**src/rtl/billiard_pkg.sv**
```systemverilog
// Shared types and helpers for the billiard ball pipeline.
//   ball_state_t : IDLE / MOVING / SUNK ball status
//   VEL_W, POS_W : widths of signed velocity and integer position
//   saturate()   : clamps a velocity magnitude to a limit
//   toward_zero(): moves a velocity toward zero by a step, never past it
package billiard_pkg;

   typedef enum logic [1:0] {
      IDLE   = 2'd0,
      MOVING = 2'd1,
      SUNK   = 2'd2
   } ball_state_t;

   localparam int VEL_W = 11;
   localparam int POS_W = 11;

   typedef logic signed [VEL_W-1:0] vel_t;

   function automatic vel_t saturate(input vel_t v, input int vmax);
      vel_t lim;
      lim = vel_t'(vmax);
      if (v > lim)
         return lim;
      else if (v < -lim)
         return -lim;
      else
         return v;
   endfunction

   function automatic vel_t toward_zero(input vel_t v, input int step);
      vel_t s;
      s = vel_t'(step);
      if (v > s)
         return v - s;
      else if (v < -s)
         return v + s;
      else
         return '0;
   endfunction

endpackage

```
**src/rtl/friction_step.sv**
```systemverilog
// Combinational friction for one velocity axis.
//   vel_in  : current signed velocity
//   enable  : apply one friction decrement this cycle
//   vel_out : velocity moved toward zero by STEP (clamped at zero), or vel_in
module friction_step
   import billiard_pkg::*;
#(
   parameter int STEP = 1
) (
   input  vel_t vel_in,
   input  logic enable,
   output vel_t vel_out
);

   assign vel_out = enable ? toward_zero(vel_in, STEP) : vel_in;

endmodule

```
**src/rtl/ball_motion.sv**
```systemverilog
// Per-ball kinematics: sub-pixel position integration, friction, cue shots,
// collision velocity capture and moving/stopped/sunk tracking.
//   clk, resetN                  : clock, asynchronous active-low reset
//   startOfFrame                 : one-cycle frame pulse
//   collisionOccurred, velXIn/Y  : corrected velocity from collision controller
//   holeHit, respawn             : pocket overlap / return a sunk ball to start
//   shotValid, shotVelX/Y        : cue shot request; shotReady accepts it
//   topLeftPosX/Y, velX/Y        : integer position and current velocity
//   ballMoving, ballSunk         : status flags
module ball_motion
   import billiard_pkg::*;
#(
   parameter int FRAC_BITS       = 4,
   parameter int START_X         = 160,
   parameter int START_Y         = 240,
   parameter int X_MIN           = 0,
   parameter int X_MAX           = 623,
   parameter int Y_MIN           = 0,
   parameter int Y_MAX           = 463,
   parameter int FRICTION_PERIOD = 4,
   parameter int FRICTION_STEP   = 1,
   parameter int VEL_MAX         = 255
) (
   input  logic                    clk,
   input  logic                    resetN,
   input  logic                    startOfFrame,
   input  logic                    collisionOccurred,
   input  logic signed [VEL_W-1:0] velXIn,
   input  logic signed [VEL_W-1:0] velYIn,
   input  logic                    holeHit,
   input  logic                    shotValid,
   input  logic signed [VEL_W-1:0] shotVelX,
   input  logic signed [VEL_W-1:0] shotVelY,
   output logic                    shotReady,
   input  logic                    respawn,
   output logic signed [POS_W-1:0] topLeftPosX,
   output logic signed [POS_W-1:0] topLeftPosY,
   output logic signed [VEL_W-1:0] velX,
   output logic signed [VEL_W-1:0] velY,
   output logic                    ballMoving,
   output logic                    ballSunk
);

   localparam int PW = POS_W + FRAC_BITS;            // fixed-point position width
   localparam int IW = PW + 2 - FRAC_BITS;           // integer part of the widened sum
   localparam int CW = (FRICTION_PERIOD > 1) ? $clog2(FRICTION_PERIOD) : 1;
   localparam logic [CW-1:0] CNT_LAST = CW'(FRICTION_PERIOD - 1);
   localparam logic signed [PW-1:0] START_X_FP = PW'(START_X << FRAC_BITS);
   localparam logic signed [PW-1:0] START_Y_FP = PW'(START_Y << FRAC_BITS);

   ball_state_t             state_reg;
   logic                    pend_valid_reg;
   logic                    captured_reg;     // a collision was already taken this frame
   logic                    update_reg;       // cycle F+1 of the frame pipeline
   logic [CW-1:0]           frame_cnt_reg;
   vel_t                    vel_reg  [2];
   vel_t                    pend_reg [2];
   logic signed [PW-1:0]    pos_reg  [2];

   vel_t                    coll_vel [2];
   vel_t                    shot_sat [2];
   vel_t                    fric_out [2];
   logic signed [PW-1:0]    pos_next [2];

   logic active, hole, shot_accept, shot_zero, coll_first, fric_en, vel_zero;

   assign coll_vel[0] = velXIn;
   assign coll_vel[1] = velYIn;
   assign shot_sat[0] = saturate(shotVelX, VEL_MAX);
   assign shot_sat[1] = saturate(shotVelY, VEL_MAX);

   assign active      = (state_reg != SUNK);
   assign hole        = holeHit && active;
   assign shotReady   = (state_reg == IDLE);
   // the pocket wins over a shot arriving in the same cycle
   assign shot_accept = shotValid && shotReady && !holeHit;
   assign shot_zero   = (shotVelX == '0) && (shotVelY == '0);
   // a collision on the frame pulse itself starts a new frame's capture window
   assign coll_first  = collisionOccurred && active && (startOfFrame || !captured_reg);
   assign fric_en     = (frame_cnt_reg == CNT_LAST);
   assign vel_zero    = (vel_reg[0] == '0) && (vel_reg[1] == '0);

   generate
      for (genvar gi = 0; gi < 2; gi++) begin : g_axis
         localparam int LO = (gi == 0) ? X_MIN : Y_MIN;
         localparam int HI = (gi == 0) ? X_MAX : Y_MAX;
         localparam logic signed [IW-1:0] LO_I  = IW'(LO);
         localparam logic signed [IW-1:0] HI_I  = IW'(HI);
         localparam logic signed [PW-1:0] LO_FP = PW'(LO << FRAC_BITS);
         localparam logic signed [PW-1:0] HI_FP = PW'(HI << FRAC_BITS);

         logic signed [PW+1:0] sum;
         logic signed [IW-1:0] int_part;

         // widened so neither clamp edge can wrap before it is compared
         assign sum      = (PW+2)'(pos_reg[gi]) + (PW+2)'(vel_reg[gi]);
         assign int_part = $signed(sum[PW+1:FRAC_BITS]);
         // a clamped ball sits exactly on the wall with no leftover fraction
         assign pos_next[gi] = (int_part < LO_I) ? LO_FP :
                               (int_part > HI_I) ? HI_FP : sum[PW-1:0];

         friction_step #(.STEP(FRICTION_STEP)) u_friction (
            .vel_in  (vel_reg[gi]),
            .enable  (fric_en),
            .vel_out (fric_out[gi])
         );
      end
   endgenerate

   always_ff @(posedge clk or negedge resetN) begin
      if (!resetN) begin
         state_reg      <= IDLE;
         pend_valid_reg <= 1'b0;
         captured_reg   <= 1'b0;
         update_reg     <= 1'b0;
         frame_cnt_reg  <= '0;
         for (int i = 0; i < 2; i++) begin
            vel_reg[i]  <= '0;
            pend_reg[i] <= '0;
         end
         pos_reg[0] <= START_X_FP;
         pos_reg[1] <= START_Y_FP;
      end else if (hole) begin
         state_reg      <= SUNK;
         pend_valid_reg <= 1'b0;
         update_reg     <= 1'b0;
         for (int i = 0; i < 2; i++)
            vel_reg[i] <= '0;
      end else if (state_reg == SUNK) begin
         if (respawn) begin
            state_reg  <= IDLE;
            update_reg <= 1'b0;
            pos_reg[0] <= START_X_FP;
            pos_reg[1] <= START_Y_FP;
         end
      end else begin
         // cycle F: load pending collision velocity, else apply friction
         if (startOfFrame) begin
            update_reg    <= 1'b1;
            captured_reg  <= 1'b0;
            frame_cnt_reg <= fric_en ? '0 : frame_cnt_reg + CW'(1);
            if (pend_valid_reg) begin
               pend_valid_reg <= 1'b0;
               for (int i = 0; i < 2; i++)
                  vel_reg[i] <= saturate(pend_reg[i], VEL_MAX);
            end else begin
               for (int i = 0; i < 2; i++)
                  vel_reg[i] <= fric_out[i];
            end
         end else begin
            update_reg <= 1'b0;
         end

         // cycle F+1: integrate with the velocity chosen in cycle F
         if (update_reg) begin
            for (int i = 0; i < 2; i++)
               pos_reg[i] <= pos_next[i];
            state_reg <= vel_zero ? IDLE : MOVING;
         end

         // later assignments override: a fresh capture survives the F-cycle clear
         if (coll_first) begin
            captured_reg <= 1'b1;
            if (!shot_accept) begin
               pend_valid_reg <= 1'b1;
               for (int i = 0; i < 2; i++)
                  pend_reg[i] <= coll_vel[i];
            end
         end

         if (shot_accept) begin
            pend_valid_reg <= 1'b0;
            frame_cnt_reg  <= '0;
            state_reg      <= shot_zero ? IDLE : MOVING;
            for (int i = 0; i < 2; i++)
               vel_reg[i] <= shot_sat[i];
         end
      end
   end

   assign topLeftPosX = pos_reg[0][PW-1:FRAC_BITS];
   assign topLeftPosY = pos_reg[1][PW-1:FRAC_BITS];
   assign velX        = vel_reg[0];
   assign velY        = vel_reg[1];
   assign ballMoving  = (state_reg == MOVING);
   assign ballSunk    = (state_reg == SUNK);

endmodule

```
**config.mk**
```make
export PLATFORM = ihp-sg13g2
export DESIGN_NAME = ball_motion
export DESIGN_NICKNAME = d
export VERILOG_FILES = /design/src/rtl/billiard_pkg.sv /design/src/rtl/friction_step.sv /design/src/rtl/ball_motion.sv
export SDC_FILE = /design/constraint.sdc
export NUM_CORES = 1
export LEC_CHECK = 0
export ABC_AREA = 1
export BUFFER_PORTS_ARGS = -buffer_cell sg13g2_buf_2
export CAP_MARGIN = 15
export CORE_ASPECT_RATIO = 1.4
export CORE_MARGIN = 22
export CORE_UTILIZATION = 59
export CTS_BUF_LIST = sg13g2_buf_8
export DETAILED_ROUTE_END_ITERATION = 10
export GPL_ROUTABILITY_DRIVEN = 0
export GPL_TIMING_DRIVEN = 0
export MAX_ROUTING_LAYER = Metal4
export PLACE_DENSITY = 0.85
export SLEW_MARGIN = 0
export SYNTH_ARGS = -nofsm -noshare
export SYNTH_HDL_FRONTEND = slang
export SYNTH_SLANG_ARGS = --single-unit
export TNS_END_PERCENT = 30
```
**constraint.sdc**
```tcl
create_clock -name clk -period 2.3 [get_ports clk]
set_input_delay 0.345 -clock clk [delete_from_list [all_inputs] [get_ports clk]]
set_output_delay 0.345 -clock clk [all_outputs]
set_load 0.01 [all_outputs]
```
Word-level counts from Yosys, hierarchy flattened

Index checks and enable logic that the tools add are counted.

Eq/ne operators: 7
Shift-type cells: 0
$lt $le $gt $ge: 16
Reductions and logical operators: 29
Multiplexer cells: 45
Multipliers: 0
Bitwise gates (word level): 3
$add $sub $neg: 7
Div/mod/pow operators: 0

Operator list:

| operator                                                                          | number |
|---|---|
| 11-bit 2-to-1 mux                                                                 | 14 |
| 22-bit 2-to-1 mux                                                                 | 5 |
| 30-bit 2-to-1 mux                                                                 | 3 |
| 15-bit 2-to-1 mux                                                                 | 4 |
| 11-bit by 9-bit greater-than comparator with 1-bit output, second input constant  | 4 |
| 11-bit logical NOT                                                                | 4 |
| 11-bit by 9-bit < comparator with 1-bit output, second input constant             | 4 |
| 15-bit by 11-bit adder with 16-bit output                                         | 2 |
| 12-bit by 1-bit < comparator with 1-bit output, second input constant             | 2 |
| 11-bit by 2-bit adder with 11-bit output, second input constant                   | 2 |
| 11-bit by 2-bit greater-than comparator with 1-bit output, second input constant  | 2 |
| 11-bit by 1-bit < comparator with 1-bit output, second input constant             | 2 |
| 11-bit by 2-bit subtractor with 11-bit output, second input constant              | 2 |
| 2-bit 2-to-1 mux                                                                  | 8 |
| 12-bit by 10-bit greater-than comparator with 1-bit output, second input constant | 1 |
| 12-bit by 11-bit greater-than comparator with 1-bit output, second input constant | 1 |
| 3-bit AND reduction                                                               | 4 |
| 4-bit nonzero test                                                                | 3 |
| 1-bit 2-to-1 mux                                                                  | 11 |
| 1-bit logical AND                                                                 | 7 |
| 2-bit nonzero test                                                                | 3 |
| 2-bit equality test, second input constant                                        | 2 |
| 2-bit inequality test, second input constant                                      | 2 |
| 2-bit AND reduction                                                               | 2 |
| 10 further kinds                                                                  | 13 |

Logic and storage cells: 118
Bits in read-only memories: 0
Memories: 0
Output and inout bits: 47
Input bits: 51
Register bits after elaboration: 81
Bits in latches: 0
RAM bits: 0

Depth between registers and ports, before layout

Gate-level depths: netlist of the first run.

Word-level depth: 9
Mapped depth: 21
Gate-level depth less buffers: 21

Cells and area by module

From an unflattened synthesis of the first run, not the netlist that was laid out.

Cells, all modules: 900
Area, all modules: 11,070.8 µm²

Modules (own cells, without submodules):

| module        | cells each | area an instance (µm²) | times used |
|---|---|---|---|
| ball_motion   | 688        | 9,176.6                | 1 |
| friction_step | 106        | 947.1                  | 2 |

Least setup slack after synthesis of the first run

Ideal clock, no wire load.

Path type: register to register
Start point: reg vel_reg (netlist bit velX[0])
End point: reg pos_reg[16] in the netlist's numbering
Cell stages (with the launch flop): 19
Setup slack: 0.570 ns
Data required time: 2.172 ns
Arrival: 1.603 ns
Cell sequence: dfrbpq_1 nand2_2 inv_2 a21oi_2 nand2_2 nand3_1 nand3_1 nand3_1 nand2_2 nand3_1 nand2_2 nand3_1 nand2_2 nand4_1 nand4_1 nand2_2 nor2_2 nand2_2 o21ai_1

Cells in the longest elaborated chain, start to end: 6
Elaborated cells on any way between the ends: 7

RTL lines:

| element                                                    | line               | text |
|---|---|---|
| start, declared                                            | ball_motion.sv:56  | `vel_t vel_reg [2];` |
| start signal, assigned by index                            | ball_motion.sv:145 | `vel_reg[i] <= saturate(pend_reg[i], VEL_MAX);` |
| start signal, assigned by index                            | ball_motion.sv:148 | `vel_reg[i] <= fric_out[i];` |
| start signal, assigned by index                            | ball_motion.sv:176 | `vel_reg[i] <= shot_sat[i];` |
| 15-bit by 11-bit adder with 16-bit output *                | ball_motion.sv:96  | `assign sum = (PW+2)'(pos_reg[gi]) + (PW+2)'(vel_reg[gi]);` |
| 12-bit by 11-bit greater-than comparator with 1-bit output | ball_motion.sv:100 | `(int_part > HI_I) ? HI_FP : sum[PW-1:0];` |
| 15-bit 2-to-1 mux                                          | ball_motion.sv:100 |  |
| 15-bit 2-to-1 mux *                                        | ball_motion.sv:99  | `assign pos_next[gi] = (int_part < LO_I) ? LO_FP :` |
| 30-bit 2-to-1 mux *                                        | ball_motion.sv:155 | `if (update_reg) begin` |
| 30-bit 2-to-1 mux *                                        | ball_motion.sv:129 | `end else if (state_reg == SUNK) begin` |
| end signal, assigned by index                              | ball_motion.sv:157 | `pos_reg[i] <= pos_next[i];` |
| end, declared                                              | ball_motion.sv:58  | `logic signed [PW-1:0] pos_reg [2];` |

Mark *: on every way between the ends. The rest lies on a longest branch, timed or not. The select of a mux whose other input is x is not followed.
A chain may end at the register's enable or synchronous reset.

Worst setup path after layout of the first run

Start point: reg vel_reg (netlist bit velX[0])
End point: reg pos_reg (netlist bit topLeftPosX[8])

Same word-level chain as after synthesis.

==> impl_metrics.ini, run 1 <==
[routing]
metal2_length_um = 11800
drt_drc_violations_left = 0
metal3_length_um = 9020
route.vias.total = 5794
routedWlPerCell_um = 22.6
firstDrtPassIters = 4
drt_wl_total_um = 22200
antenna_left = 0
drt_iter0_drc = 420
vias_per_cell = 5.88
wl_metal4_um = 1380

[yosys]
synth_area_leaders = dfrbpq_1 (37%), nand2_1 (12%), inv_1 (7.1%)
avgSynthCellArea_sq_um = 12.2
yosysTopAreaCell = dfrbpq_1
ys_ff_latch = 78
yosysWarnings = 1
ys_top_cells_by_count = nand2_1 (165), inv_1 (134), nor2_1 (84)
synth_area_sq_um = 10300
synthDistinctLibCells = 29
ys_seq_area_share_pct = 37.2
yosys.area.top_type_share_pct = 37.2
yosys_most_used_dff = dfrbpq_1
synth_most_common_cell = nand2_1
synthCells = 843

[sta]
slew_viol_final = 0
tightestPinTransition_ps = 324
whs_ps = 292
rsz0062_at_grt = false
setup-violations-final = 0
fin_crit_sh_pct = 91.3
fin_worst_skew_ps = 7.67
relSlewSlack_pct = 87.1
final-hold-violation-count = 0
fin_crit_ps = 2100
setup_ws_ps = 200
fmax_mhz = 476
fanout_violations = 1

[worst_setup_path]
crit_buf_inv = 2
cp_slowest_cell = dfrbpq_1
worstPathRequired_ps = 2410
startpoint = velX[0]
cp-start-kind = flip-flop
cp_slowest_stage_delay_ps = 260
critical_path.max_fanout = 7
r2r-start = velX[0]
crit_chain = nand2_2 -> inv_2 -> a21oi_2 -> nand2_2 -> nand3_1 -> nand3_1 -> nand3_1 -> nand2_2 -> nand3_1 -> nand2_2 -> nand3_1 -> nand2_2 -> nand4_1 -> nand4_1 -> nand2_2 -> nor2_2 -> buf_8 -> nand3_1 -> o21ai_1
ff2ff_setup_slack_ps = 200
crit_family = simple AND/OR/NAND/NOR gates
end_kind = flip-flop
critPathArrivalTime_ps = 2210
critPathKind = flip-flop to flip-flop

[floorplanning]
io_pins = 98
die_area_sq_um = 31100
taps = 0
die_w_um = 156
row_count = 41
core_sq_um = 17300
die_height_um = 200
initial_core_util_pct = 59.5

[grt]
grt_util_all_layers_pct = 13.7
grt_max_degree = 17
grt_first_pass_wirelength_um = 34700
grt_use_metal2_pct = 26.7
overflow = 0
grt_pass1_vias = 5486
grt_antenna_before_repair = 0
use_metal3_pct = 13.8
grt_busiest_layer = Metal2
metal4_usage_pct = 0.613

[clocking]
clock_latency_ps = 230
cts_max_level = 4
cts-buffers-inserted = 17
ctsRootBufferMaster = buf_8
cts_tree = built
clockBufferDepth = 2
path_clk_slew_ps = 30
cts.sinks = 78

[finish]
drive_above_1_share_pct = 15.0
diodes = 0
largest_reg_flops = 22
nets = 1036
area_delta_synth_final_pct = 14.7

[hold_path]
hold_class = input port to flip-flop
min-delay-start = velXIn[3]

[place]
port_buffers = 94
hpwl_um = 18100
dp_slack_ps = -225

[power]
peakVddDrop_v = 0.0115
p_per_area_nw_per_um2 = 666
cellLeakagePower_nw = 395

[run_status]
violations = fanout limit
status = finished, violations left

[job]
maxCapViolations = 0
report_power, final:
group          switching, mW  internal [mW]
sequential             0.370           2.73
clock                  0.356          0.540
combinational           2.31           1.55
metrics by stage:
stage / TNS (ps) / instances / total power, mW / area, sq um / util [%]
2_1_floorplan: 0 / 845 / 5.77 / 10300 / -
3_3_place_gp: -296 / 939 / 6.73 / 11100 / 64.5
3_5_place_dp: -3320 / 964 / 6.89 / 11300 / 65.6
4_1_cts: 0 / 983 / 7.81 / 11700 / 68.0
5_1_grt: 0 / 985 / 8.46 / 11800 / 68.3
6_report: 0 / 985 / 7.85 / 11800 / 68.3
logic make-up after synthesis:
group / after synthesis / synth area share [%]
buffers and inverters: 181 / 10.8
other: 1 / 0.0707
AND/OR/NAND/NOR: 379 / 29.9
AO/OA/AOI/OAI: 160 / 15.2
multiplexers: 16 / 2.83
XOR/XNOR: 28 / 3.96
flip-flops: 78 / 37.2
cell usage in the layout, fill, tap and decap left out:
master	synthesis	layout
a21o_1	4	4
a21oi_1	60	60
a21oi_2	4	4
a221oi_1	5	5
a22oi_1	24	24
buf_1	37	61
buf_2	5	101
buf_8	2	20
dfrbpq_1	78	76
dfrbpq_2	0	2
inv_1	134	135
inv_2	3	4
mux2_1	16	16
nand2_1	165	164
nand2_2	10	11
nand2b_1	23	23
nand3_1	34	34
nand3b_1	4	4
nand4_1	11	11
nor2_1	84	82
nor2_2	4	6
nor2b_1	11	11
nor3_1	17	17
nor4_1	14	14
o21ai_1	63	63
or2_1	1	1
or3_1	1	1
tielo	1	3
xnor2_1	21	21
xor2_1	7	7
per-layer routing:
metal	vias up	share of wire (%)
Metal3	202	41
Metal2	2540	53
Metal1	3052	-
Metal5	-	0
Metal4	0	6.2
what timing repair did:
item | CTS | global route
pin swaps | 0 | 3
gates cloned | 0 | 0
setup endpoints to repair | 16 | 30
setup buffers | 0 | 2
gates resized for setup | 1 | 7
hold buffers | 0 | 0
area by class of cell:
type                    instances  area (sq um)
fillers                       926          5480
multi-input cells             583          5340
flip-flops and latches         78          3820
repair buffers                121          1070
inverters                     137           753
clock buffers                  17           401
plain buffers                  44           361
tie cells                       3          21.8
clock inverters                 2          10.9
tightest hold or removal path: cells and delay by family:
family                 cells  cell delay [ps]
buffers and inverters      1               50
and+or+nand+nor            1               30
AOI/OAI and AO/OA          1               30
final timing paths:
check,end,cells past startpoint
min in group asynchronous,topLeftPosX[8],3
max,topLeftPosX[8],19
max in group asynchronous,pend_valid_reg,4
min,pend_reg[14],3
min reg2reg,pend_reg[14],2
max reg2reg,topLeftPosX[8],19
Note: power is estimated with default switching activity, not from simulation.
==> inputs of run 2 (changes only) <==
--- a/config.mk
+++ b/config.mk
@@ -17,6 +17,7 @@
 export GPL_TIMING_DRIVEN = 0
 export MAX_ROUTING_LAYER = Metal4
 export PLACE_DENSITY = 0.85
+export RECOVER_POWER = 100
 export SLEW_MARGIN = 0
 export SYNTH_ARGS = -nofsm -noshare
 export SYNTH_HDL_FRONTEND = slang
==> impl_metrics.ini, run 2 (synthesis results as in run 1) <==
[sta]
fin_worst_skew_ps = 7.44
fin_crit_sh_pct = 92.1
fmax_mhz = 472
tightestPinTransition_ps = 308
fanout_violations = 1
fin_crit_ps = 2120
finalSetupTns_ps = 0
setup_ws_ps = 181
relSlewSlack_pct = 87.7
setup-violations-final = 0
slew_viol_final = 0
final-hold-violation-count = 0

[grt]
grt_pass1_vias = 5486
grt_antenna_before_repair = 0
grt_util_all_layers_pct = 13.7
grt_first_pass_wirelength_um = 34700
overflow = 0
grt_max_degree = 17

[clocking]
clock_latency_ps = 230
path_clk_slew_ps = 30
cts_max_level = 4
cts-buffers-inserted = 17
cts.sinks = 78
ctsRootBufferMaster = buf_8
cts_tree = built
clockBufferDepth = 2
cts_hold_buf = 0

[finish]
final_common_cell = nand2_1
area_delta_synth_final_pct = 13.7
nFillCells = 951
largest_reg_flops = 22
final_cell_mix = nand2_1 (166), inv_1 (135), buf_1 (105)
nets = 1036
diodes = 0
drive_above_1_share_pct = 10.4
utilization_pct = 67.7

[power]
total_power_mw = 7.75
cellLeakagePower_nw = 395
peakVddDrop_v = 0.00739
p_per_area_nw_per_um2 = 664

[place]
dp_slack_ps = -225
hpwl_um = 18100
port_buffers = 94

[routing]
drt_wl_total_um = 22100
drt_drc_violations_left = 0
vias_per_cell = 5.89
drt_iter0_drc = 381
firstDrtPassIters = 5
route.vias.total = 5798
routedWlPerCell_um = 22.5
antenna_left = 0

[run_status]
status = finished, violations left
violations = fanout limit

[floorplanning]
io_pins = 98
die_height_um = 200
initial_core_util_pct = 59.5
die_area_sq_um = 31100
taps = 0
core_sq_um = 17300
die_w_um = 156
row_count = 41

[worst_setup_path]
cp-start-kind = flip-flop
critical_path.max_fanout = 7
critPathKind = flip-flop to flip-flop
end_kind = flip-flop
startpoint = velX[0]
critPathArrivalTime_ps = 2220
r2r-start = velX[0]
worstPathRequired_ps = 2410

[hold_path]
hold_class = input port to flip-flop
min-delay-start = velXIn[10]

[job]
maxCapViolations = 0
## run 2: cell types whose count changed in the layout (fill, tap and decap cells not counted)
cell,before,now
buf_1,61,105
nand2_1,164,166
nand2_2,11,9
buf_8,20,19
buf_2,101,58
## run 2: worst paths after layout
| check | end | slack (ps) | depth (start not counted) |
|---|---|---|---|
| setup / recovery | topLeftPosX[8] | 180 | 19 |
| hold / removal | pend_reg[21] | 290 | 3 |
| setup reg to reg | topLeftPosX[8] | 180 | 19 |
| hold reg to reg | pend_reg[14] | 310 | 2 |
| max in group asynchronous | pend_valid_reg | 1240 | 4 |
| min in group asynchronous | topLeftPosX[8] | 710 | 3 |
## run 2: report_power, final
part	total [mW]	switching [mW]	internal (mW)
registers	3.10	0.367	2.73
logic	3.76	2.30	1.46
clock network	0.895	0.355	0.539
total	7.75	3.02	4.73
## run 2: worst max-delay path, cell delays in order, from the launching register on
cell,delay [ps]
dfrbpq_1,260
nand2_2,110
inv_2,40
a21oi_2,70
nand2_2,40
nand3_1,120
nand3_1,80
nand3_1,90
nand2_2,50
nand3_1,110
nand2_2,60
nand3_1,110
nand2_1,80
nand4_1,160
nand4_1,150
nand2_2,90
nor2_2,90
buf_2,140
nand3_1,100
o21ai_1,50
## run 2: layout make-up
type	instances	area, sq um	area share (%)
plain buffers	44	359	3.08
clock buffers	17	401	3.43
clock inverters	2	10.9	0.0932
inverters	137	753	6.45
multi-input cells	583	5330	45.7
flip-flops and latches	78	3820	32.7
tie cells	3	21.8	0.186
repair buffers	121	976	8.36
## run 2: through the flow
| stage | hold WS (ps) | instance area [sq um] | instances |
|---|---|---|---|
| 3_5_place_dp | 301 | 11300 | 964 |
| 4_1_cts | 271 | 11700 | 983 |
| 5_1_grt | 257 | 11700 | 985 |
| 2_1_floorplan | 273 | 10300 | 845 |
| 6_report | 292 | 11700 | 985 |
| 3_3_place_gp | 289 | 11100 | 939 |
## run 2: what timing repair did
item / in CTS / in global routing
pin swaps: 0 / 3
cloned: 0 / 0
setup buffers: 0 / 2
gates resized for setup: 1 / 7
endpoints found under the setup margin: 16 / 30
## run 2: routing by layer
layer	routed length (um)	GRT usage, %	vias to the layer above	part of all wire [%]
Metal1	-	-	3052	-
Metal2	11600	26.7	2513	52
Metal3	9010	13.8	233	41
Metal4	1540	0.613	0	6.9
Metal5	0	-	-	0
==> inputs of run 3 (changes only) <==
--- a/config.mk
+++ b/config.mk
@@ -16,7 +16,7 @@
 export GPL_ROUTABILITY_DRIVEN = 0
 export GPL_TIMING_DRIVEN = 0
 export MAX_ROUTING_LAYER = Metal4
-export PLACE_DENSITY = 0.85
+export PLACE_DENSITY = 0.83
 export RECOVER_POWER = 100
 export SLEW_MARGIN = 0
 export SYNTH_ARGS = -nofsm -noshare
==> impl_metrics.ini, run 3 (synthesis results as in run 1) <==
[run_status]
status = finished, violations left
violations = fanout limit

[floorplanning]
core_sq_um = 17300
die_height_um = 200
io_pins = 98
initial_core_util_pct = 59.5
die_w_um = 156
row_count = 41
die_area_sq_um = 31100
taps = 0

[clocking]
ctsRootBufferMaster = buf_8
clock_latency_ps = 230
cts_max_level = 4
cts-buffers-inserted = 17
clockBufferDepth = 2
cts_tree = built
cts.sinks = 78
path_clk_slew_ps = 30

[worst_setup_path]
end_kind = flip-flop
cp-start-kind = flip-flop
critPathArrivalTime_ps = 2250
critical_path.max_fanout = 8
critPathKind = flip-flop to flip-flop
worstPathRequired_ps = 2390

[routing]
antenna_left = 0
drt_wl_total_um = 22600
drt_iter0_drc = 399
vias_per_cell = 5.98
routedWlPerCell_um = 22.9
firstDrtPassIters = 5
drt_drc_violations_left = 0
route.vias.total = 5898

[finish]
utilization_pct = 67.7
largest_reg_flops = 22
final_cell_mix = nand2_1 (166), inv_1 (136), buf_1 (109)
final_common_cell = nand2_1
area_delta_synth_final_pct = 13.7
nFillCells = 961
final_cell_area_sq_um = 11700
drive_above_1_share_pct = 9.74
stdcell_count = 986
diodes = 0
nets = 1037

[sta]
fin_crit_ps = 2160
whs_ps = 296
fin_crit_sh_pct = 93.9
setup-violations-final = 0
rsz0062_at_grt = true
slew_viol_final = 0
tightestPinTransition_ps = 331
fmax_mhz = 463
final-hold-violation-count = 0
relSlewSlack_pct = 86.8
fanout_violations = 1
fin_worst_skew_ps = 7.91
finalSetupTns_ps = 0

[grt]
grt_util_all_layers_pct = 13.9
grt_antenna_before_repair = 0
grt_first_pass_wirelength_um = 35100
overflow = 0
grt_pass1_vias = 5645
grt_max_degree = 17

[place]
place_area_sq_um = 11300
dp.cells = 965
hpwl_um = 18500
port_buffers = 94

[power]
cellLeakagePower_nw = 394
peakVddDrop_v = 0.00851
p_per_area_nw_per_um2 = 664

[hold_path]
hold_class = input port to flip-flop

[job]
maxCapViolations = 0
## run 3: cell types whose count changed in the layout (fill, tap and decap cells not counted)
cell      delta
buf_1        +4
buf_2        -3
dfrbpq_1     +1
dfrbpq_2     -1
inv_1        +1
inv_2        -1
nor2_1       +1
nor2_2       -1
## run 3: worst max-delay path, cell delays in order, from the launching register on
cell      delay (ps)
dfrbpq_1         210
nor2_1            90
nand3_1           80
buf_1            150
inv_1            190
nor2_2            70
buf_1            180
inv_2            100
nor2_2            90
o21ai_1           70
nand2_1           60
buf_2            130
buf_1            110
buf_1            170
nor4_1           240
a22oi_1           90
## run 3: path summary, 6_finish.rpt
check                                  from  slack (ps)  cells past startpoint               end
setup / recovery               state_reg[1]         140                     15           velX[2]
hold / removal                    velXIn[6]         300                      3      pend_reg[17]
setup reg to reg               state_reg[1]         140                     15           velX[2]
hold reg to reg            frame_cnt_reg[0]         300                      1  frame_cnt_reg[0]
max in group asynchronous            resetN        1150                      4           velY[5]
min in group asynchronous            resetN         540                      2          velY[10]
## run 3: per-stage QoR
step           total power, mW  setup WS, ps
2_1_floorplan             5.77           570
3_5_place_dp              6.90          -140
3_3_place_gp              6.74         -54.7
5_1_grt                   8.35         -43.1
4_1_cts                   7.82          32.2
6_report                  7.76           141
## run 3: power by group
group	internal, mW	switching [mW]
Combinational	1.45	2.32
Clock	0.540	0.354
Sequential	2.73	0.366
## run 3: timing repair
action / CTS / global route
endpoints found under the setup margin: 0 / 25
endpoints found under the hold margin: 0 / 0
setup buffers: 0 / 2
hold buffers: 0 / 0
resized for setup: 0 / 4
## run 3: cell type report
| type | instances | area [sq um] | area share [%] |
|---|---|---|---|
| buffer | 44 | 357 | 3.06 |
| tie | 3 | 21.8 | 0.186 |
| inverter | 137 | 751 | 6.43 |
| clock buffer | 17 | 401 | 3.43 |
| multi-input combinational | 583 | 5330 | 45.7 |
| clock inverter | 2 | 10.9 | 0.0932 |
| timing repair buffer | 122 | 980 | 8.39 |
| sequential | 78 | 3820 | 32.7 |
## run 3: metal layers
| layer | GRT usage (%) | vias to the layer above | routed length (um) | share of wire (%) |
|---|---|---|---|---|
| Metal5 | - | - | 0 | 0 |
| Metal4 | 0.403 | 0 | 1430 | 6.3 |
| Metal3 | 14.3 | 231 | 9190 | 41 |
| Metal2 | 26.9 | 2619 | 12000 | 53 |
| Metal1 | - | 3048 | - | - |
